This design was run with modified .lib files in place of the original ASAP7 PDK's. Gate delays, capacitances and power were changed (see the excerpt below), so these are not the results of the original ASAP7. The PDK's .lef, .gds and wire RC files are unchanged.

[src/rtl/w_ptr_full_ctrl.sv]
// Write-side pointer, full/almost-full/level and overflow tracking for an async FIFO.
// The Gray write pointer leaves this block straight from a flop for the read-domain synchronizer.
`timescale 1ns/1ps

module w_ptr_full_ctrl #(
    parameter int unsigned ADDR_WIDTH  = 4,
    parameter int unsigned AFULL_LEVEL = (1 << ADDR_WIDTH) - 2
) (
    input  logic                  w_clk,
    input  logic                  w_rst_n,
    input  logic                  w_inc,
    input  logic [ADDR_WIDTH:0]   w_q2_r_ptr,
    input  logic                  w_ovf_clr,
    output logic                  w_en,
    output logic [ADDR_WIDTH-1:0] w_addr,
    output logic [ADDR_WIDTH:0]   w_ptr,
    output logic                  w_full,
    output logic                  w_almost_full,
    output logic [ADDR_WIDTH:0]   w_level,
    output logic                  w_overflow,
    output logic [7:0]            w_drop_cnt
);

    localparam logic [ADDR_WIDTH:0] AfullLvl = (ADDR_WIDTH + 1)'(AFULL_LEVEL);

    logic [ADDR_WIDTH:0] w_bin;
    logic [ADDR_WIDTH:0] w_binnext;
    logic [ADDR_WIDTH:0] w_graynext;
    logic [ADDR_WIDTH:0] r_bin_sync;
    logic [ADDR_WIDTH:0] level_next;
    logic [ADDR_WIDTH:0] full_match;
    logic                full_next;
    logic                afull_next;
    logic                drop;
    logic                overflow_d;
    logic [7:0]          drop_cnt_d;

    assign w_en       = w_inc & ~w_full;
    assign w_addr     = w_bin[ADDR_WIDTH-1:0];
    assign w_binnext  = w_bin + {{ADDR_WIDTH{1'b0}}, w_en};
    assign w_graynext = (w_binnext >> 1) ^ w_binnext;

    // Full when the write pointer is one lap ahead: top two Gray bits inverted, rest equal.
    assign full_match = {~w_q2_r_ptr[ADDR_WIDTH:ADDR_WIDTH-1], w_q2_r_ptr[ADDR_WIDTH-2:0]};
    assign full_next  = (w_graynext == full_match);

    always_comb begin
        r_bin_sync = '0;
        r_bin_sync[ADDR_WIDTH] = w_q2_r_ptr[ADDR_WIDTH];
        for (int i = int'(ADDR_WIDTH) - 1; i >= 0; i--) begin
            r_bin_sync[i] = r_bin_sync[i+1] ^ w_q2_r_ptr[i];
        end
    end

    assign level_next = w_binnext - r_bin_sync;
    assign afull_next = (level_next >= AfullLvl);

    always_ff @(posedge w_clk or negedge w_rst_n) begin
        if (!w_rst_n) begin
            w_bin         <= '0;
            w_ptr         <= '0;
            w_full        <= 1'b0;
            w_almost_full <= 1'b0;
            w_level       <= '0;
        end else begin
            w_bin         <= w_binnext;
            w_ptr         <= w_graynext;
            w_full        <= full_next;
            w_almost_full <= afull_next;
            w_level       <= level_next;
        end
    end

    assign drop = w_inc & w_full;

    // A drop coinciding with a clear wins and restarts the count at one.
    always_comb begin
        overflow_d = w_overflow;
        drop_cnt_d = w_drop_cnt;
        if (drop) begin
            overflow_d = 1'b1;
            if (w_ovf_clr) begin
                drop_cnt_d = 8'd1;
            end else if (w_drop_cnt != 8'hFF) begin
                drop_cnt_d = w_drop_cnt + 8'd1;
            end
        end else if (w_ovf_clr) begin
            overflow_d = 1'b0;
            drop_cnt_d = 8'd0;
        end
    end

    always_ff @(posedge w_clk or negedge w_rst_n) begin
        if (!w_rst_n) begin
            w_overflow <= 1'b0;
            w_drop_cnt <= 8'd0;
        end else begin
            w_overflow <= overflow_d;
            w_drop_cnt <= drop_cnt_d;
        end
    end

endmodule

[config.mk]
export PLATFORM = asap7
export DESIGN_NAME = w_ptr_full_ctrl
export DESIGN_NICKNAME = d
export VERILOG_FILES = /design/src/rtl/w_ptr_full_ctrl.sv
export SDC_FILE = /design/constraint.sdc
export NUM_CORES = 1
export LEC_CHECK = 0
export BC_NLDM_LIB_FILES = /design/modified/asap7sc7p5t_AO_RVT_FF_nldm_211120.lib /design/modified/asap7sc7p5t_INVBUF_RVT_FF_nldm_220122.lib /design/modified/asap7sc7p5t_OA_RVT_FF_nldm_211120.lib /design/modified/asap7sc7p5t_SIMPLE_RVT_FF_nldm_211120.lib /design/modified/asap7sc7p5t_SEQ_RVT_FF_nldm_220123.lib
export BUFFER_PORTS_ARGS = -buffer_cell BUFx2_ASAP7_75t_R
export CAP_MARGIN = 20
export CORE_MARGIN = 2
export CORE_UTILIZATION = 32
export CORNER = BC
export CTS_BUF_LIST = BUFx8_ASAP7_75t_R
export CTS_CLUSTER_SIZE = 20
export DETAILED_ROUTE_END_ITERATION = 6
export GPL_ROUTABILITY_DRIVEN = 0
export SLEW_MARGIN = 10
export SYNTH_ARGS = -nofsm -noshare
export SYNTH_HDL_FRONTEND = slang
export SYNTH_SLANG_ARGS = --single-unit
[constraint.sdc]
# times in ps, capacitances in fF
create_clock -name w_clk -period 370 [get_ports w_clk]
set_clock_uncertainty 5 [all_clocks]
set_input_delay 37 -clock w_clk [delete_from_list [all_inputs] [get_ports w_clk]]
set_output_delay 37 -clock w_clk [all_outputs]
set_load 1 [all_outputs]
[asap7_excerpts/config.mk]
# From asap7/config.mk (excerpt)
# The design's config.mk overrides what is set with ?=.
export DONT_USE_CELLS          = *x1p*_ASAP7* *xp*_ASAP7*
export DONT_USE_CELLS          += SDF* ICG*
export PLACE_DENSITY ?= 0.60
export MIN_ROUTING_LAYER       ?= M2
export MIN_CLK_ROUTING_LAYER   ?= M4
export MAX_ROUTING_LAYER       ?= M7
[asap7_excerpts/tech.lef]
# From asap7/lef/asap7_tech_1x_201209.lef (excerpt)
LAYER M1
  TYPE ROUTING ;
  DIRECTION VERTICAL ;
  PITCH 0.036 ;
  WIDTH 0.018 ;
END M1
LAYER M2
  TYPE ROUTING ;
  DIRECTION HORIZONTAL ;
  WIDTH 0.018 ;
  PITCH 0.045 0.036 ;
END M2
LAYER M3
  TYPE ROUTING ;
  DIRECTION VERTICAL ;
  PITCH 0.036 ;
  WIDTH 0.018 ;
END M3
LAYER M4
  TYPE ROUTING ;
  DIRECTION HORIZONTAL ;
  PITCH 0.048 ;
  WIDTH 0.024 ;
END M4
LAYER M5
  TYPE ROUTING ;
  DIRECTION VERTICAL ;
  PITCH 0.048 ;
  WIDTH 0.024 ;
END M5
LAYER M6
  TYPE ROUTING ;
  DIRECTION HORIZONTAL ;
  PITCH 0.064 ;
  WIDTH 0.032 ;
END M6
LAYER M7
  TYPE ROUTING ;
  DIRECTION VERTICAL ;
  PITCH 0.064 ;
  WIDTH 0.032 ;
  TYPE ROUTING ;
  DIRECTION VERTICAL ;
END M7
# From asap7/lef/asap7sc7p5t_28_R_1x_220121a.lef (excerpt)
SITE asap7sc7p5t
  CLASS CORE ;
  SIZE 0.054 BY 0.270 ;
END asap7sc7p5t
[asap7_excerpts/setRC.tcl]
# From asap7/setRC.tcl (excerpt)
# Resistance in kohm and capacitance in fF, per um of wire. Final timing uses extracted values instead.
set_layer_rc -layer M2 -resistance 4.62311E-02 -capacitance 1.84542E-01
set_layer_rc -layer M3 -resistance 3.63251E-02 -capacitance 1.53955E-01
set_layer_rc -layer M4 -resistance 2.03083E-02 -capacitance 1.89434E-01
set_layer_rc -layer M5 -resistance 1.93005E-02 -capacitance 1.71593E-01
set_layer_rc -layer M6 -resistance 1.18619E-02 -capacitance 1.76146E-01
set_layer_rc -layer M7 -resistance 1.25311E-02 -capacitance 1.47030E-01
set_wire_rc -signal -resistance 3.23151E-02 -capacitance 1.73323E-01
set_wire_rc -clock -resistance 5.13971E-02 -capacitance 1.44549E-01
[asap7_excerpts/modified/cells.lib]
/* Modified .lib (not the original ASAP7 values) */
/* An excerpt, not the whole library; the values are the modified ones that the flow read. It holds,
   for a selection of cell families, the type with the most total area after synthesis of the first
   run. It also covers part of the worst setup path after layout of the first run. Delay tables are
   given for some arcs of that path, cut to the rows and columns near its slews and loads. Of an
   arc's conditions, only those that set its delay on the path are kept. The other tables are
   samples, cut to their first index points. Units and nominal conditions, the same in each file,
   are given once. Everything else is left out. */
/* /design/modified/asap7sc7p5t_AO_RVT_FF_nldm_211120.lib (modified) */
library (asap7sc7p5t_AO_RVT_FF_nldm_211120) {
  delay_model : table_lookup;
  capacitive_load_unit (1,ff);
  leakage_power_unit : "1pW";
  time_unit : "1ps";
  voltage_unit : "1V";
  nom_voltage : 0.77;
  lu_table_template (delay_template_7x7_x1) {
    variable_1 : input_net_transition;
    variable_2 : total_output_net_capacitance;
  }
  cell (AO21x1_ASAP7_75t_R) {
    area : 0.08748;
    leakage_power () {
      value : 63.9718;
    }
    pin (Y) {
      direction : output;
      function : "(A1 * A2) + (B)";
      max_capacitance : 46.08;
    }
    pin (A1) {
      direction : input;
      capacitance : 0.527007;
    }
    pin (A2) {
      direction : input;
      capacitance : 0.539047;
    }
    pin (B) {
      direction : input;
      capacitance : 0.539294;
    }
  }
  cell (AO32x1_ASAP7_75t_R) {
    area : 0.11664;
    pin (Y) {
      direction : output;
      function : "(A1 * A2 * A3) + (B1 * B2)";
      max_capacitance : 46.08;
      timing () {
        related_pin : "B1";
        timing_sense : positive_unate;
        timing_type : combinational;
        when : "(A1 * A2 * !A3 * B2)";
        cell_fall (delay_template_7x7_x1) {
          index_1 ("5, 10");
          index_2 ("0.72, 1.44");
          values ( \
            "18.1837, 20.3518", \
            "19.3449, 21.5363" \
          );
        }
      }
    }
    pin (A1) {
      direction : input;
      capacitance : 0.472543;
    }
    pin (A2) {
      direction : input;
      capacitance : 0.399276;
    }
    pin (A3) {
      direction : input;
      capacitance : 0.439831;
    }
    pin (B1) {
      direction : input;
      capacitance : 0.413023;
    }
    pin (B2) {
      direction : input;
      capacitance : 0.376626;
    }
  }
}
/* /design/modified/asap7sc7p5t_INVBUF_RVT_FF_nldm_220122.lib (modified) */
library (asap7sc7p5t_INVBUF_RVT_FF_nldm_211120) {
  lu_table_template (delay_template_7x7_x1) {
    variable_1 : input_net_transition;
    variable_2 : total_output_net_capacitance;
  }
  power_lut_template (power_template_7x7_x1) {
    variable_1 : input_transition_time;
    variable_2 : total_output_net_capacitance;
  }
  cell (BUFx2_ASAP7_75t_R) {
    area : 0.0729;
    pin (Y) {
      direction : output;
      function : "A";
      max_capacitance : 92.16;
      timing () {
        related_pin : "A";
        timing_sense : positive_unate;
        timing_type : combinational;
        cell_fall (delay_template_7x7_x1) {
          index_1 ("5, 10");
          index_2 ("1.44, 2.88");
          values ( \
            "13.663, 15.9176", \
            "15.3337, 17.59" \
          );
        }
      }
    }
    pin (A) {
      direction : input;
      capacitance : 0.513567;
    }
  }
  cell (INVx1_ASAP7_75t_R) {
    area : 0.04374;
    leakage_power () {
      value : 25.1145;
    }
    pin (Y) {
      direction : output;
      function : "!A";
      max_capacitance : 46.08;
      timing () {
        related_pin : "A";
        timing_sense : negative_unate;
        timing_type : combinational;
        cell_rise (delay_template_7x7_x1) {
          index_1 ("5, 10, 20");
          index_2 ("0.72, 1.44, 2.88");
          values ( \
            "4.58177, 6.32393, 9.73535", \
            "5.88563, 7.80744, 11.2035", \
            "7.73084, 10.2836, 14.3061" \
          );
        }
      }
      internal_power () {
        related_pin : "A";
        rise_power (power_template_7x7_x1) {
          index_1 ("5, 10, 20");
          index_2 ("0.72, 1.44, 2.88");
          values ( \
            "0.237293, 0.24439, 0.250213", \
            "0.228473, 0.232744, 0.237067", \
            "0.231554, 0.233223, 0.234615" \
          );
        }
      }
    }
    pin (A) {
      direction : input;
      capacitance : 0.724739;
    }
  }
}
/* /design/modified/asap7sc7p5t_OA_RVT_FF_nldm_211120.lib (modified) */
library (asap7sc7p5t_OA_RVT_FF_nldm_211120) {
  lu_table_template (delay_template_7x7_x1) {
    variable_1 : input_net_transition;
    variable_2 : total_output_net_capacitance;
  }
  cell (OA211x2_ASAP7_75t_R) {
    area : 0.11664;
    pin (Y) {
      direction : output;
      function : "(A1 * B * C) + (A2 * B * C)";
      max_capacitance : 92.16;
      timing () {
        related_pin : "B";
        timing_sense : positive_unate;
        timing_type : combinational;
        when : "(A1 * A2 * C)";
        cell_fall (delay_template_7x7_x1) {
          index_1 ("5, 10, 20");
          index_2 ("1.44, 2.88");
          values ( \
            "23.0138, 25.6048", \
            "24.439, 27.0271", \
            "27.254, 29.8457" \
          );
        }
      }
    }
    pin (A1) {
      direction : input;
      capacitance : 0.535754;
    }
    pin (A2) {
      direction : input;
      capacitance : 0.564715;
    }
    pin (B) {
      direction : input;
      capacitance : 0.432647;
    }
    pin (C) {
      direction : input;
      capacitance : 0.442788;
    }
  }
  cell (OAI21x1_ASAP7_75t_R) {
    area : 0.11664;
    leakage_power () {
      value : 112.637;
    }
    pin (Y) {
      direction : output;
      function : "(!A1 * !A2) + (!B)";
      max_capacitance : 46.08;
    }
    pin (A1) {
      direction : input;
      capacitance : 1.22682;
    }
    pin (A2) {
      direction : input;
      capacitance : 1.06813;
    }
    pin (B) {
      direction : input;
      capacitance : 1.3651;
    }
  }
}
/* /design/modified/asap7sc7p5t_SIMPLE_RVT_FF_nldm_211120.lib (modified) */
library (asap7sc7p5t_SIMPLE_RVT_FF_nldm_250407) {
  lu_table_template (delay_template_7x7) {
    variable_1 : input_net_transition;
    variable_2 : total_output_net_capacitance;
  }
  power_lut_template (power_template_7x7) {
    variable_1 : input_transition_time;
    variable_2 : total_output_net_capacitance;
  }
  cell (AND2x2_ASAP7_75t_R) {
    area : 0.08748;
    cell_leakage_power : 88.6478;
    leakage_power () {
      value : 88.6478;
    }
    pin (Y) {
      direction : output;
      function : "(A * B)";
      max_capacitance : 92.16;
      timing () {
        related_pin : "A";
        timing_sense : positive_unate;
        timing_type : combinational;
        cell_rise (delay_template_7x7) {
          index_1 ("5, 10");
          index_2 ("1.44, 2.88, 5.76");
          values ( \
            "9.52887, 11.1605, 13.9751", \
            "10.1649, 11.795, 14.6058" \
          );
        }
      }
    }
    pin (A) {
      direction : input;
      capacitance : 0.492008;
    }
    pin (B) {
      direction : input;
      capacitance : 0.502;
    }
  }
  cell (FAx1_ASAP7_75t_R) {
    area : 0.20412;
    cell_leakage_power : 184.696;
    leakage_power () {
      value : 184.696;
    }
    pin (CON) {
      direction : output;
      function : "(!A * !B) + (!A * !CI) + (!B * !CI)";
      max_capacitance : 46.08;
      timing () {
        related_pin : "CI";
        timing_sense : negative_unate;
        timing_type : combinational;
        when : "(A * !B)";
        cell_fall (delay_template_7x7) {
          index_1 ("10, 20");
          index_2 ("1.44, 2.88, 5.76");
          values ( \
            "9.14647, 12.6732, 19.6242", \
            "10.9185, 14.4548, 21.429" \
          );
        }
      }
    }
    pin (SN) {
      direction : output;
      function : "(A * B * !CI) + (A * !B * CI) + (!A * B * CI) + (!A * !B * !CI)";
      max_capacitance : 46.08;
    }
    pin (A) {
      direction : input;
      capacitance : 2.32934;
    }
    pin (B) {
      direction : input;
      capacitance : 2.55586;
    }
    pin (CI) {
      direction : input;
      capacitance : 1.88247;
    }
  }
  cell (NAND2x1_ASAP7_75t_R) {
    area : 0.08748;
    cell_leakage_power : 92.0087;
    leakage_power () {
      value : 92.0087;
    }
    pin (Y) {
      direction : output;
      function : "(!A) + (!B)";
      max_capacitance : 46.08;
      timing () {
        related_pin : "B";
        timing_sense : negative_unate;
        timing_type : combinational;
        cell_rise (delay_template_7x7) {
          index_1 ("5, 10");
          index_2 ("0.72, 1.44, 2.88, 5.76");
          values ( \
            "3.86236, 5.1535, 7.61186, 12.3768", \
            "4.8384, 6.14816, 8.61192, 13.4103" \
          );
        }
      }
    }
    pin (A) {
      direction : input;
      capacitance : 1.07898;
    }
    pin (B) {
      direction : input;
      capacitance : 1.08055;
    }
  }
  cell (NOR2x1_ASAP7_75t_R) {
    area : 0.08748;
    cell_leakage_power : 58.2586;
    leakage_power () {
      value : 58.2586;
    }
    pin (Y) {
      direction : output;
      function : "(!A * !B)";
      max_capacitance : 46.08;
      timing () {
        related_pin : "A";
        timing_sense : negative_unate;
        timing_type : combinational;
        cell_rise (delay_template_7x7) {
          index_1 ("5, 10");
          index_2 ("0.72, 1.44, 2.88");
          values ( \
            "6.10934, 7.81028, 11.1371", \
            "7.20671, 8.96194, 12.3054" \
          );
        }
      }
    }
    pin (A) {
      direction : input;
      capacitance : 1.3618;
    }
    pin (B) {
      direction : input;
      capacitance : 1.38024;
    }
  }
  cell (OR2x2_ASAP7_75t_R) {
    area : 0.08748;
    cell_leakage_power : 75.8273;
    leakage_power () {
      value : 75.8273;
    }
    pin (Y) {
      direction : output;
      function : "(A) + (B)";
      max_capacitance : 92.16;
      timing () {
        related_pin : "A";
        timing_sense : positive_unate;
        timing_type : combinational;
        cell_fall (delay_template_7x7) {
          index_1 ("20, 40");
          index_2 ("1.44, 2.88");
          values ( \
            "21.6443, 24.2969", \
            "25.3594, 28.1003" \
          );
        }
      }
    }
    pin (A) {
      direction : input;
      capacitance : 0.717649;
    }
    pin (B) {
      direction : input;
      capacitance : 0.715053;
    }
  }
  cell (TIEHIx1_ASAP7_75t_R) {
    area : 0.04374;
    cell_leakage_power : 0.579447;
    leakage_power () {
      value : 0.579447;
    }
    pin (H) {
      direction : output;
      function : "1";
    }
  }
  cell (XNOR2x2_ASAP7_75t_R) {
    area : 0.16038;
    cell_leakage_power : 216.111;
    leakage_power () {
      value : 216.111;
    }
    pin (Y) {
      direction : output;
      function : "(A * B) + (!A * !B)";
      max_capacitance : 92.16;
      timing () {
        related_pin : "B";
        timing_sense : negative_unate;
        timing_type : combinational;
        when : "!A";
        cell_fall (delay_template_7x7) {
          index_1 ("10, 20");
          index_2 ("1.44, 2.88, 5.76");
          values ( \
            "22.4113, 24.6642, 28.3621", \
            "24.0732, 26.3273, 30.0335" \
          );
        }
      }
      internal_power () {
        related_pin : "B";
        rise_power (power_template_7x7) {
          index_1 ("5, 10, 20");
          index_2 ("1.44, 2.88");
          values ( \
            "1.9347, 1.96523", \
            "1.91622, 1.94493", \
            "1.90502, 1.93429" \
          );
        }
      }
    }
    pin (A) {
      direction : input;
      capacitance : 0.952371;
    }
    pin (B) {
      direction : input;
      capacitance : 0.892619;
    }
  }
}
/* /design/modified/asap7sc7p5t_SEQ_RVT_FF_nldm_220123.lib (modified) */
library (asap7sc7p5t_SEQ_RVT_FF_nldm_220123) {
  lu_table_template (delay_template_7x7) {
    variable_1 : input_net_transition;
    variable_2 : total_output_net_capacitance;
  }
  power_lut_template (passive_power_template_7x1) {
    variable_1 : input_transition_time;
  }
  cell (DFFASRHQNx1_ASAP7_75t_R) {
    area : 0.37908;
    leakage_power () {
      value : 156.35;
    }
    pin (QN) {
      direction : output;
      function : "IQN";
      max_capacitance : 46.08;
      timing () {
        related_pin : "CLK";
        timing_sense : non_unate;
        timing_type : rising_edge;
        cell_rise (delay_template_7x7) {
          index_1 ("5, 10, 20");
          index_2 ("0.72, 1.44, 2.88");
          values ( \
            "37.3133, 40.8806, 46.7685", \
            "38.8436, 42.421, 48.3117", \
            "41.5785, 45.1563, 51.0465" \
          );
        }
      }
    }
    pin (CLK) {
      direction : input;
      capacitance : 0.503152;
      internal_power () {
        when : "(!D * !RESETN * !SETN * !QN)";
        rise_power (passive_power_template_7x1) {
          index_1 ("5, 10");
          values ( \
            "0.34119, 0.336253" \
          );
        }
      }
    }
    pin (D) {
      direction : input;
      capacitance : 0.623429;
    }
    pin (RESETN) {
      direction : input;
      capacitance : 0.802909;
    }
    pin (SETN) {
      direction : input;
      capacitance : 1.16446;
    }
    ff (IQN,IQNN) {
      clear : "!SETN";
      clocked_on : "CLK";
      next_state : "!D";
      preset : "!RESETN";
    }
  }
}
(results with the modified .lib)
-- The excerpt's cells in the synthesized netlist of the first run
- instances and area (cell type ; number ; total area (µm²)):
    DFFASRHQNx1 ; 25 ; 9.477
    XNOR2x2 ; 16 ; 2.566
    INVx1 ; 31 ; 1.356
    NAND2x1 ; 7 ; 0.612
    OAI21x1 ; 5 ; 0.583
    AND2x2 ; 6 ; 0.525
    OA211x2 ; 4 ; 0.467
    AO21x1 ; 5 ; 0.437
    OR2x2 ; 5 ; 0.437
    NOR2x1 ; 4 ; 0.350
    FAx1 ; 1 ; 0.204
    AO32x1 ; 1 ; 0.117
    TIEHIx1 ; 1 ; 0.044
    other types (16) ; 33 ; 4.112
    all cells ; 144 ; 21.287

-- Worst setup path after layout of the first run, arc by arc
Extracted parasitics: loads include the wires, and delays are computed at the effective capacitance, not at the whole load.
- path type: input port to flip-flop
- arrival at the input port: 37.0 ps
- arc by arc (cell type ; timing arc ; edges ; input wire delay (ps) ; input transition (ps) ; fanout ; load (fF) ; cell delay (ps) ; arrival at the output (ps)):
    BUFx2 ; A to Y ; fall to fall ; 0.0 ; 0.1 ; 2 ; 1.92 ; 12.7 ; 49.8
    XOR2x2 ; B to Y ; fall to rise ; 0.1 ; 8.4 ; 5 ; 4.09 ; 25.4 ; 75.3
    XNOR2x2 ; B to Y ; rise to fall ; 0.4 ; 15.0 ; 4 ; 3.84 ; 26.5 ; 102.2
    XNOR2x2 ; B to Y ; fall to rise ; 0.5 ; 13.3 ; 2 ; 3.55 ; 22.4 ; 125.1
    XNOR2x2 ; B to Y ; rise to fall ; 0.2 ; 13.3 ; 2 ; 2.00 ; 23.8 ; 149.0
    NAND2x1 ; B to Y ; fall to rise ; 0.2 ; 8.8 ; 1 ; 1.98 ; 6.8 ; 156.0
    FAx1 ; CI to CON ; rise to fall ; 0.1 ; 11.0 ; 5 ; 3.92 ; 15.2 ; 171.4
    OR2x2 ; A to Y ; fall to fall ; 0.3 ; 27.5 ; 1 ; 0.58 ; 21.4 ; 193.1
    AO21x1 ; B to Y ; fall to fall ; 0.0 ; 7.3 ; 1 ; 0.59 ; 13.4 ; 206.6
    AO32x1 ; B1 to Y ; fall to fall ; 0.0 ; 6.0 ; 1 ; 0.57 ; 17.9 ; 224.6
    OA211x2 ; B to Y ; fall to fall ; 0.1 ; 7.0 ; 1 ; 1.06 ; 22.9 ; 247.5
    XOR2x2 ; B to Y ; fall to rise ; 0.1 ; 9.1 ; 2 ; 1.70 ; 22.2 ; 269.8
    AO31x2 ; B to Y ; rise to rise ; 0.1 ; 8.5 ; 1 ; 0.68 ; 15.0 ; 284.9
- data arrival time: 284.9 ps
- data required time: 387.4 ps
- setup slack: 102.4 ps

(results with the modified .lib)
==> results.py, run 1 <==
metrics = {
    "critical_path": {
        "required_ps": 387,
        "crit_arrival_ps": 285,
        "path_buf_inv": 1,
        "path_max_fanout": 5,
        "cp_slowest_cell": "XNOR2x2",
        "crit_top_cell": "XNOR2x2",
        "critPathCaptureType": "flop",
        "cp_top_family": "XOR/XNOR gates",
        "crit_type": "input port to flop",
        "crit_chain": "BUFx2 -> XOR2x2 -> XNOR2x2 -> XNOR2x2 -> XNOR2x2 -> NAND2x1 -> FAx1 -> OR2x2 -> AO21x1 -> AO32x1 -> OA211x2 -> XOR2x2 -> AO31x2",
        "slowest_delay_ps": 27,
        "worstSetupStartpointType": "input port",
    },
    "floorplanning": {
        "io_pins": 35,
        "die_h_um": 12.2,
        "core_area_um2": 63.4,
        "initial_core_util": 0.336,
        "die_w_um": 12.2,
        "rows": 29,
        "die_area_um2": 148,
    },
    "power_and_ir_drop": {
        "total_leakage_power_nw": 15.3,
        "p_per_area_mw_per_mm2": 24600,
        "irDropWorstVdd_v": 0.00468,
        "total_power_w": 0.000667,
    },
    "place": {
        "place_area_um2": 26.5,
        "portBuffers": 34,
        "hpwlAfterDp_um": 337,
    },
    "finish": {
        "multiInputGateArea_um2": 10.4,
        "drive_gt1_frac": 0.417,
        "nets": 217,
        "area_growth_pct": 27.3,
        "fin_area_um2": 27.1,
        "num_antenna_cells": 0,
        "ff_latch_area_um2": 9.48,
        "fillers": 363,
        "fin_util": 0.427,
    },
    "logic_synthesis": {
        "synth_seq_cells": 25,
        "ys_types": 29,
        "yosys_warnings": 1,
        "synth_cells": 144,
        "syn-cell-area_um2": 21.3,
        "synth.avg_cell_area_um2": 0.148,
        "seq_area_frac_synth": 0.445,
    },
    "detailed_routing": {
        "ant_nets": 0,
        "wl_per_cell_um": 1.51,
        "drc": 0,
        "drt_pre_antenna_iters": 2,
        "wl_m4_um": 42,
        "routed_wl_um": 399,
        "via_per_inst": 5.34,
        "dr_wl_m3_um": 183,
        "vias": 1409,
        "wl_m2_um": 161,
        "drt_iter0_drc": 40,
    },
    "outcome": {
        "status": "finished, final reports clean",
    },
    "clocking": {
        "cts.sinks": 25,
        "clk_latency_ps": 36,
        "ctsHoldBuffers": 0,
        "root_buffer": "BUFx8",
        "cts_tree": "built",
        "h-tree-depth": 1,
        "cts_resized": 0,
        "clockBufferDepth": 2,
        "numCtsBuffers": 3,
        "clk_pin_slew_worst_paths_ps": 14,
        "cts_setup_buffers": 0,
    },
    "sta": {
        "worst_pin_slew_ps": 85.0,
        "fin_crit_sh": 0.723,
        "hold_viol": 0,
        "fmax_mhz": 3740,
        "slew_headroom": 0.734,
        "period_needed_ps": 268,
        "setup_viol": 0,
        "maxSlewViolCount": 0,
        "tns_ps": 0,
        "rsz0062_at_grt": "no",
    },
    "grt": {
        "grt_pass1_wl_um": 642,
        "first_global_vias": 1347,
        "grtUsageTotal": 0.0332,
        "grt_max_degree": 26,
        "overflow": 0,
    },
    "run": {
        "drv_cap": 0,
    },
    "hold_path": {
        "hp-class": "input port to asynchronous set/reset pin",
    },
}
[power by group]
part | internal, W | switching, W | leakage, nW
sequential | 0.000151 | 0.0000253 | 2.29
combinational | 0.000266 | 0.000151 | 12.4
clock | 0.0000404 | 0.0000329 | 0.651
[cell type report]
type	count	area share
sequential	25	0.350
clock inverter	1	0.00215
multi-input combinational	86	0.382
timing repair buffer	34	0.0915
tap	58	0.0624
tie	25	0.0404
clock buffer	3	0.0194
inverter	32	0.0522
[routing by layer]
| metal | up-vias | GRT usage | share of wire |
|---|---|---|---|
| M7 | - | 0 | 0 |
| M6 | 0 | 0 | 0 |
| M5 | 0 | 0.00850 | 0.028 |
| M4 | 13 | 0.0187 | 0.11 |
| M3 | 69 | 0.0654 | 0.46 |
| M2 | 772 | 0.0695 | 0.40 |
| M1 | 555 | - | - |
[state kept, by name, indices dropped and copies added (netlist names)]
signal and cells:
w_drop_cnt 8, w_level 5, w_ptr 4, w_bin 5, w_full 1, w_almost_full 1
w_overflow 1
[kinds of logic (layout without fill, tap and decap cells)]
logic type	after synthesis	count (layout)	share of synthesized area
AOI/OAI and AO/OA	22	22	0.130
xor gates and xnor gates	21	21	0.158
adders and majority gates	2	2	0.0158
buffers and inverters	32	70	0.0664
DFF	25	25	0.445
other	1	25	0.00205
and+or+nand+nor	41	41	0.182
[synthesized netlist by cell type (all sizes together)]
| library cell | n | share of area |
|---|---|---|
| INV | 32 | 0.066 |
| AND4 | 1 | 0.0048 |
| OR3 | 6 | 0.029 |
| MAJ | 1 | 0.0062 |
| AO21 | 5 | 0.021 |
| FA | 1 | 0.0096 |
| XOR2 | 5 | 0.038 |
| NOR2 | 5 | 0.023 |
| OAI22 | 1 | 0.0068 |
| AND3 | 5 | 0.021 |
| AND5 | 1 | 0.0055 |
| AO32 | 1 | 0.0055 |
| TIEHI | 1 | 0.0021 |
| OAI21 | 5 | 0.027 |
| XNOR2 | 16 | 0.12 |
| AND2 | 6 | 0.025 |
| DFFASRHQN | 25 | 0.45 |
| OR4 | 5 | 0.025 |
| OA21 | 2 | 0.0096 |
| OR2 | 5 | 0.021 |
| AO31 | 1 | 0.011 |
| NAND2 | 7 | 0.029 |
| AOI22 | 1 | 0.0068 |
| OA31 | 2 | 0.021 |
| OA211 | 4 | 0.022 |
[placed cells by master (no fill, tap or decap), drive strengths merged]
master and instances:
XNOR2 16, AO31 1, OA21 2, XOR2 5
AOI22 1, OA31 2, NOR2 5, AND2 6
OR4 5, NAND2 7, AND3 5, DFFASRHQN 25
MAJ 1, AND4 1, OAI21 5, BUF 37
OA211 4, OR2 5, OAI22 1, FA 1
OR3 6, INV 33, AO32 1, TIEHI 25
AO21 5, AND5 1
[metrics by stage]
stage | instances | hold WS (ps) | worst slack [ps]
after floorplan | 168 | 14.9 | 88.3
after global placement | 260 | 40.0 | 67.6
after detailed placement | 260 | 40.3 | 66.2
after CTS | 264 | 6.54 | 103
after global routing | 264 | 6.15 | 97.3
final | 264 | 5.17 | 102
[final timing paths]
path	from	endpoint	slack [ps]	depth (start not counted)
worst min-delay path	w_rst_n	w_drop_cnt[6]	5	1
worst max-delay path	w_q2_r_ptr[4]	w_almost_full	102	13
max in group asynchronous	w_rst_n	w_bin[3]	336	1
min in group w_clk	w_ovf_clr	w_drop_cnt[5]	7	2
worst min register to register	w_overflow	w_overflow	40	2
worst max register to register	w_full	w_almost_full	115	11
Power figures use the tool's default switching activity.
==> run 2: changes to the inputs <==
--- a/config.mk
+++ b/config.mk
@@ -5,6 +5,7 @@
 export SDC_FILE = /design/constraint.sdc
 export NUM_CORES = 1
 export LEC_CHECK = 0
+export ABC_AREA = 1
 export BC_NLDM_LIB_FILES = /design/modified/asap7sc7p5t_AO_RVT_FF_nldm_211120.lib /design/modified/asap7sc7p5t_INVBUF_RVT_FF_nldm_220122.lib /design/modified/asap7sc7p5t_OA_RVT_FF_nldm_211120.lib /design/modified/asap7sc7p5t_SIMPLE_RVT_FF_nldm_211120.lib /design/modified/asap7sc7p5t_SEQ_RVT_FF_nldm_220123.lib
 export BUFFER_PORTS_ARGS = -buffer_cell BUFx2_ASAP7_75t_R
 export CAP_MARGIN = 20
==> constraint.sdc (replaced) <==
# times in ps, capacitances in fF
create_clock -name w_clk -period 270 [get_ports w_clk]
set_clock_uncertainty 5 [all_clocks]
set_input_delay 27 -clock w_clk [delete_from_list [all_inputs] [get_ports w_clk]]
set_output_delay 27 -clock w_clk [all_outputs]
set_load 1 [all_outputs]
(results with the modified .lib)
==> results.py, run 2 <==
metrics = {
    "critical_path": {
        "critPathCaptureType": "flop",
        "ff2ff_setup_slack_ps": 80,
        "required_ps": 288,
        "cp_top_family": "flip-flops",
        "slowest_delay_ps": 61,
        "worstSetupStartpointType": "flop",
        "crit_arrival_ps": 208,
        "path_buf_inv": 3,
        "cp_slowest_cell": "DFFASRHQNx1",
        "crit_chain": "INVx4 -> NAND2x1 -> AND2x2 -> INVx1 -> NAND3x2 -> FAx1 -> INVx1 -> XOR2x1 -> AND2x4 -> NAND3x2 -> NAND2x2",
        "crit_type": "flop to flop",
        "path_max_fanout": 3,
    },
    "detailed_routing": {
        "via_per_inst": 5.21,
        "wl_m4_um": 42,
        "drt_pre_antenna_iters": 3,
        "routed_wl_um": 435,
        "vias": 1564,
        "wl_per_cell_um": 1.45,
        "ant_nets": 0,
        "dr_wl_m3_um": 201,
        "wl_m2_um": 177,
        "drt_iter0_drc": 35,
        "drc": 0,
        "top_layer": "M5",
    },
    "logic_synthesis": {
        "synth.avg_cell_area_um2": 0.146,
        "synth_common_cells": "INVx1 (32), DFFASRHQNx1 (25), NAND2x1 (23)",
        "yosys_warnings": 1,
        "synthArstFlopShare": 1.00,
        "synth.top_cell.area_share": 0.375,
        "synthFlopType": "DFFASRHQNx1",
        "synth_seq_cells": 25,
        "seq_area_frac_synth": 0.375,
        "ys_types": 26,
        "syn-cell-area_um2": 25.3,
        "synth_area_leaders": "DFFASRHQNx1 (37%), NAND3x1 (8.9%), NAND2x1 (8.0%)",
        "synth_cells": 173,
        "synth.most_common_cell": "INVx1",
        "yosys.area.top_type": "DFFASRHQNx1",
    },
    "floorplanning": {
        "core_area_um2": 76.0,
        "die_area_um2": 166,
        "initial_core_util": 0.332,
        "rows": 32,
        "die_h_um": 12.9,
        "die_w_um": 12.9,
        "io_pins": 35,
    },
    "sta": {
        "fin_crit_sh": 0.702,
        "setup_viol": 0,
        "fmax_mhz": 5280,
        "whs_ps": 3.76,
        "tns_ps": 0,
        "period_needed_ps": 190,
        "rsz0062_at_grt": "no",
        "hold_viol": 0,
        "slew_headroom": 0.732,
        "worst_pin_slew_ps": 85.8,
        "maxSlewViolCount": 0,
    },
    "finish": {
        "drive_gt1_frac": 0.369,
        "area_growth_pct": 23.9,
        "final_common_cell": "BUFx2",
        "reg_top3": "w_drop_cnt: 8 flops, w_bin: 5 flops, w_level: 5 flops",
        "nets": 247,
        "regMostFlops": "w_drop_cnt",
        "mostFrequentLayoutCells": "BUFx2 (35), INVx1 (33), DFFASRHQNx1 (25), TIEHIx1 (25), NAND2x1 (23)",
        "num_antenna_cells": 0,
        "largest_reg_flops": 8,
    },
    "clocking": {
        "clk_pin_slew_worst_paths_ps": 14,
        "root_buffer": "BUFx8",
        "cts_setup_buffers": 0,
        "cts.sinks": 25,
        "numCtsBuffers": 3,
        "cts_tree": "built",
        "cts_resized": 0,
        "h-tree-depth": 1,
        "clockBufferDepth": 2,
        "clk_latency_ps": 36,
    },
    "grt": {
        "grt_pass1_wl_um": 723,
        "grtUsageTotal": 0.0336,
        "overflow": 0,
        "grt_max_degree": 26,
        "first_global_vias": 1492,
    },
    "power_and_ir_drop": {
        "total_leakage_power_nw": 19.4,
        "p_per_area_mw_per_mm2": 31600,
        "irDropWorstVdd_v": 0.00521,
    },
    "place": {
        "hpwlAfterDp_um": 383,
        "portBuffers": 34,
    },
    "run": {
        "drv_cap": 0,
    },
    "hold_path": {
        "hp-class": "input port to flop",
    },
    "outcome": {
        "status": "finished, final reports clean",
    },
}
==> run 2: metrics by stage <==
step	setup slack [ps]	util	instance area [um2]	power [W]	std cells
after floorplan	89.1	-	26.3	0.000803	197
after global placement	81.5	0.403	30.7	0.000906	295
after detailed placement	78.6	0.403	30.7	0.000905	295
after CTS	80.2	0.412	31.3	0.00100	300
after global routing	75.0	0.412	31.3	0.00103	300
final	80.5	0.412	31.3	0.000991	300
==> run 2: cells by family (layout without fill, tap and decap cells) <==
logic type                 after synthesis  after routing  synth area share
AOI/OAI and AO/OA                       18             18            0.0836
other                                    1             25           0.00173
adders and majority gates                2              2            0.0133
buffers and inverters                   45             84            0.0882
xor gates and xnor gates                15             15            0.0975
DFF                                     25             25             0.375
and+or+nand+nor                         67             67             0.341
==> run 2: repair_timing <==
action / in CTS / in global routing
hold buffers: 1 / 0
endpoints found under the hold margin: 1 / 0
setup endpoints to repair: 0 / 0
==> run 2: final cells by class <==
type	count	area [um2]
flip-flops and latches	25	9.48
repair buffers	35	2.55
clock inverters	1	0.0437
fillers	413	44.7
inverters	45	2.23
clock buffers	3	0.525
tie cells	25	1.09
well taps	64	1.87
multi-input cells	102	13.5
==> run 2: power breakdown <==
part	internal [W]	switching, W
sequential	0.000202	0.0000324
combinational	0.000365	0.000293
clock	0.0000549	0.0000432
==> run 2: path summary, 6_finish.rpt <==
path	to	start	depth (start not counted)
max	w_almost_full	w_bin[0]	11
min reg2reg	w_drop_cnt[4]	w_drop_cnt[4]	1
max reg2reg	w_almost_full	w_bin[0]	11
min in group asynchronous	w_drop_cnt[6]	w_rst_n	2
max in group asynchronous	w_bin[1]	w_rst_n	2
min	w_drop_cnt[7]	w_ovf_clr	3
==> run 2: layer usage <==
| layer | global-route usage | vias to the layer above |
|---|---|---|
| M7 | 0 | - |
| M6 | 0 | 0 |
| M5 | 0.00931 | 0 |
| M4 | 0.0136 | 17 |
| M3 | 0.0646 | 64 |
| M2 | 0.0764 | 872 |
| M1 | - | 611 |
==> run 2: worst register-to-register path: cells and delay by family, from the launching register on <==
kind | cells | stage delay [ps]
xor gates and xnor gates | 1 | 17
adders and majority gates | 1 | 9
buffers and inverters | 3 | 33
DFF | 1 | 61
and+or+nand+nor | 6 | 53
==> run 3: changes to the inputs <==
==> constraint.sdc (replaced) <==
# times in ps, capacitances in fF
create_clock -name w_clk -period 190 [get_ports w_clk]
set_clock_uncertainty 5 [all_clocks]
set_input_delay 19 -clock w_clk [delete_from_list [all_inputs] [get_ports w_clk]]
set_output_delay 19 -clock w_clk [all_outputs]
set_load 1 [all_outputs]
(results with the modified .lib)
==> results.py, run 3 (synthesis gave the netlist of run 2 again) <==
metrics = {
    "sta": {
        "setup_viol": 0,
        "tns_ps": 0,
        "maxSlewViolCount": 0,
        "worst_pin_slew_ps": 85.6,
        "rsz0062_at_grt": "no",
        "hold_viol": 0,
        "fin_crit_sh": 0.965,
        "fmax_mhz": 5450,
        "period_needed_ps": 183,
        "slew_headroom": 0.732,
    },
    "critical_path": {
        "path_max_fanout": 4,
        "worstSetupStartpointType": "flop",
        "ff2ff_path_depth": 10,
        "ff2ff_setup_slack_ps": 7,
        "required_ps": 208,
        "r2r-start": "w_bin[0]",
        "rr_endpoint": "w_almost_full",
        "critPathCaptureType": "flop",
        "crit_type": "flop to flop",
        "crit_arrival_ps": 202,
    },
    "detailed_routing": {
        "routed_wl_um": 441,
        "wl_per_cell_um": 1.44,
        "via_per_inst": 5.01,
        "ant_nets": 0,
        "drt_pre_antenna_iters": 2,
        "vias": 1534,
        "drt_iter0_drc": 20,
        "drc": 0,
    },
    "finish": {
        "reg_top3": "w_drop_cnt: 8 flops, w_bin: 5 flops, w_level: 5 flops",
        "drive_gt1_frac": 0.388,
        "num_antenna_cells": 0,
        "final_common_cell": "BUFx2",
        "mostFrequentLayoutCells": "BUFx2 (37), INVx1 (32), DFFASRHQNx1 (25), TIEHIx1 (25), NAND2x1 (23)",
        "nets": 253,
        "largest_reg_flops": 8,
        "fin_area_um2": 31.8,
        "area_growth_pct": 25.9,
        "regMostFlops": "w_drop_cnt",
        "fillers": 406,
    },
    "floorplanning": {
        "rows": 32,
        "die_h_um": 12.9,
        "initial_core_util": 0.332,
        "die_w_um": 12.9,
        "die_area_um2": 166,
        "core_area_um2": 76.0,
        "io_pins": 35,
    },
    "hold_path": {
        "whs_path_depth": 4,
        "hp-class": "input port to flop",
        "hold_start": "w_inc",
        "hold_end": "w_bin[0]",
    },
    "grt": {
        "overflow": 0,
        "first_global_vias": 1548,
        "grt_pass1_wl_um": 739,
        "grt_max_degree": 26,
        "grtUsageTotal": 0.0343,
    },
    "power_and_ir_drop": {
        "pwr-share-clk": 0.097,
        "p_per_area_mw_per_mm2": 44700,
        "pwr-share-comb": 0.671,
        "total_leakage_power_nw": 20.2,
        "power_frac_seq": 0.232,
        "intPower_w": 0.000897,
        "irDropWorstVdd_v": 0.00803,
        "switchingPower_w": 0.000525,
        "p_sw_frac": 0.369,
    },
    "clocking": {
        "clk_pin_slew_worst_paths_ps": 13,
        "h-tree-depth": 1,
        "numCtsBuffers": 3,
        "clk_latency_ps": 35,
        "root_buffer": "BUFx8",
        "clockBufferDepth": 2,
        "cts.sinks": 25,
        "cts_tree": "built",
    },
    "place": {
        "portBuffers": 34,
        "hpwlAfterDp_um": 383,
        "place_area_um2": 30.9,
    },
    "outcome": {
        "status": "finished, final reports clean",
    },
    "run": {
        "drv_cap": 0,
    },
}
-- run 3: changes by cell type in the layout (fill, tap and decap cells not counted), sizes merged --
cell	delta
BUF	+6
-- run 3: timing repair --
action                                  CTS  global route
resized for setup                         0             1
hold endpoints to repair                 27             0
hold buffers                              3             0
setup buffers                             0             1
endpoints found under the setup margin    0             2
-- run 3: worst max-delay path by stage --
stage | start | endpoint | slack [ps] | cells after the start
2_1_floorplan | w_bin[0] | w_almost_full | 9 | 11
5_1_grt | w_bin[0] | w_almost_full | 0.2 | 13
3_5_place_dp | w_bin[0] | w_almost_full | 4 | 13
4_1_cts | w_bin[0] | w_almost_full | 3 | 13
6_report | w_bin[0] | w_almost_full | 7 | 10
3_3_place_gp | w_bin[0] | w_almost_full | 6 | 11
-- run 3: cell type report --
type                    instances  area [um2]  area share
clock buffers                   3       0.525      0.0165
clock inverters                 1      0.0437     0.00137
inverters                      45        2.25      0.0705
multi-input cells             102        13.5       0.425
flip-flops and latches         25        9.48       0.298
well taps                      64        1.87      0.0586
tie cells                      25        1.09      0.0344
repair buffers                 41        3.05      0.0957
-- run 3: metrics by stage --
step	util	hold WS (ps)	cells	total power, W	worst slack, ps
floorplan	-	-3.07	197	0.00114	9.14
global placement	0.407	29.9	298	0.00129	5.88
detailed placement	0.407	30.3	298	0.00129	4.03
CTS	0.417	0.495	305	0.00143	2.78
global route	0.419	1.45	306	0.00148	0.237
finish	0.419	1.42	306	0.00142	6.59
-- run 3: critical path, stage by stage (launching register included) --
cell and delay, ps:
DFFASRHQNx1 61, NOR2x2 13, NAND3x2 8, INVx2 7
NAND2x2 5, XOR2x1 17, XOR2x1 19, BUFx3 16
NAND3x1 7, NAND2x2 6, NAND2x2 5
-- run 3: routing by layer --
metal / up-vias / wire, um / track usage
M6: 0 / 0 / 0
M1: 622 / - / -
M4: 17 / 41 / 0.0120
M5: 0 / 14 / 0.0113
M2: 833 / 170 / 0.0730
M3: 62 / 215 / 0.0701
M7: - / 0 / 0
-- run 3: power groups by stage --
| stage | combinational (W) | clock (W) | sequential [W] |
|---|---|---|---|
| final | 0.000954 | 0.000137 | 0.000330 |
| after global routing | 0.000999 | 0.000146 | 0.000334 |
| after CTS | 0.000959 | 0.000141 | 0.000331 |
| after detailed placement | 0.000955 | 0 | 0.000336 |
| after global placement | 0.000953 | 0 | 0.000335 |
| after floorplan | 0.000806 | 0 | 0.000336 |
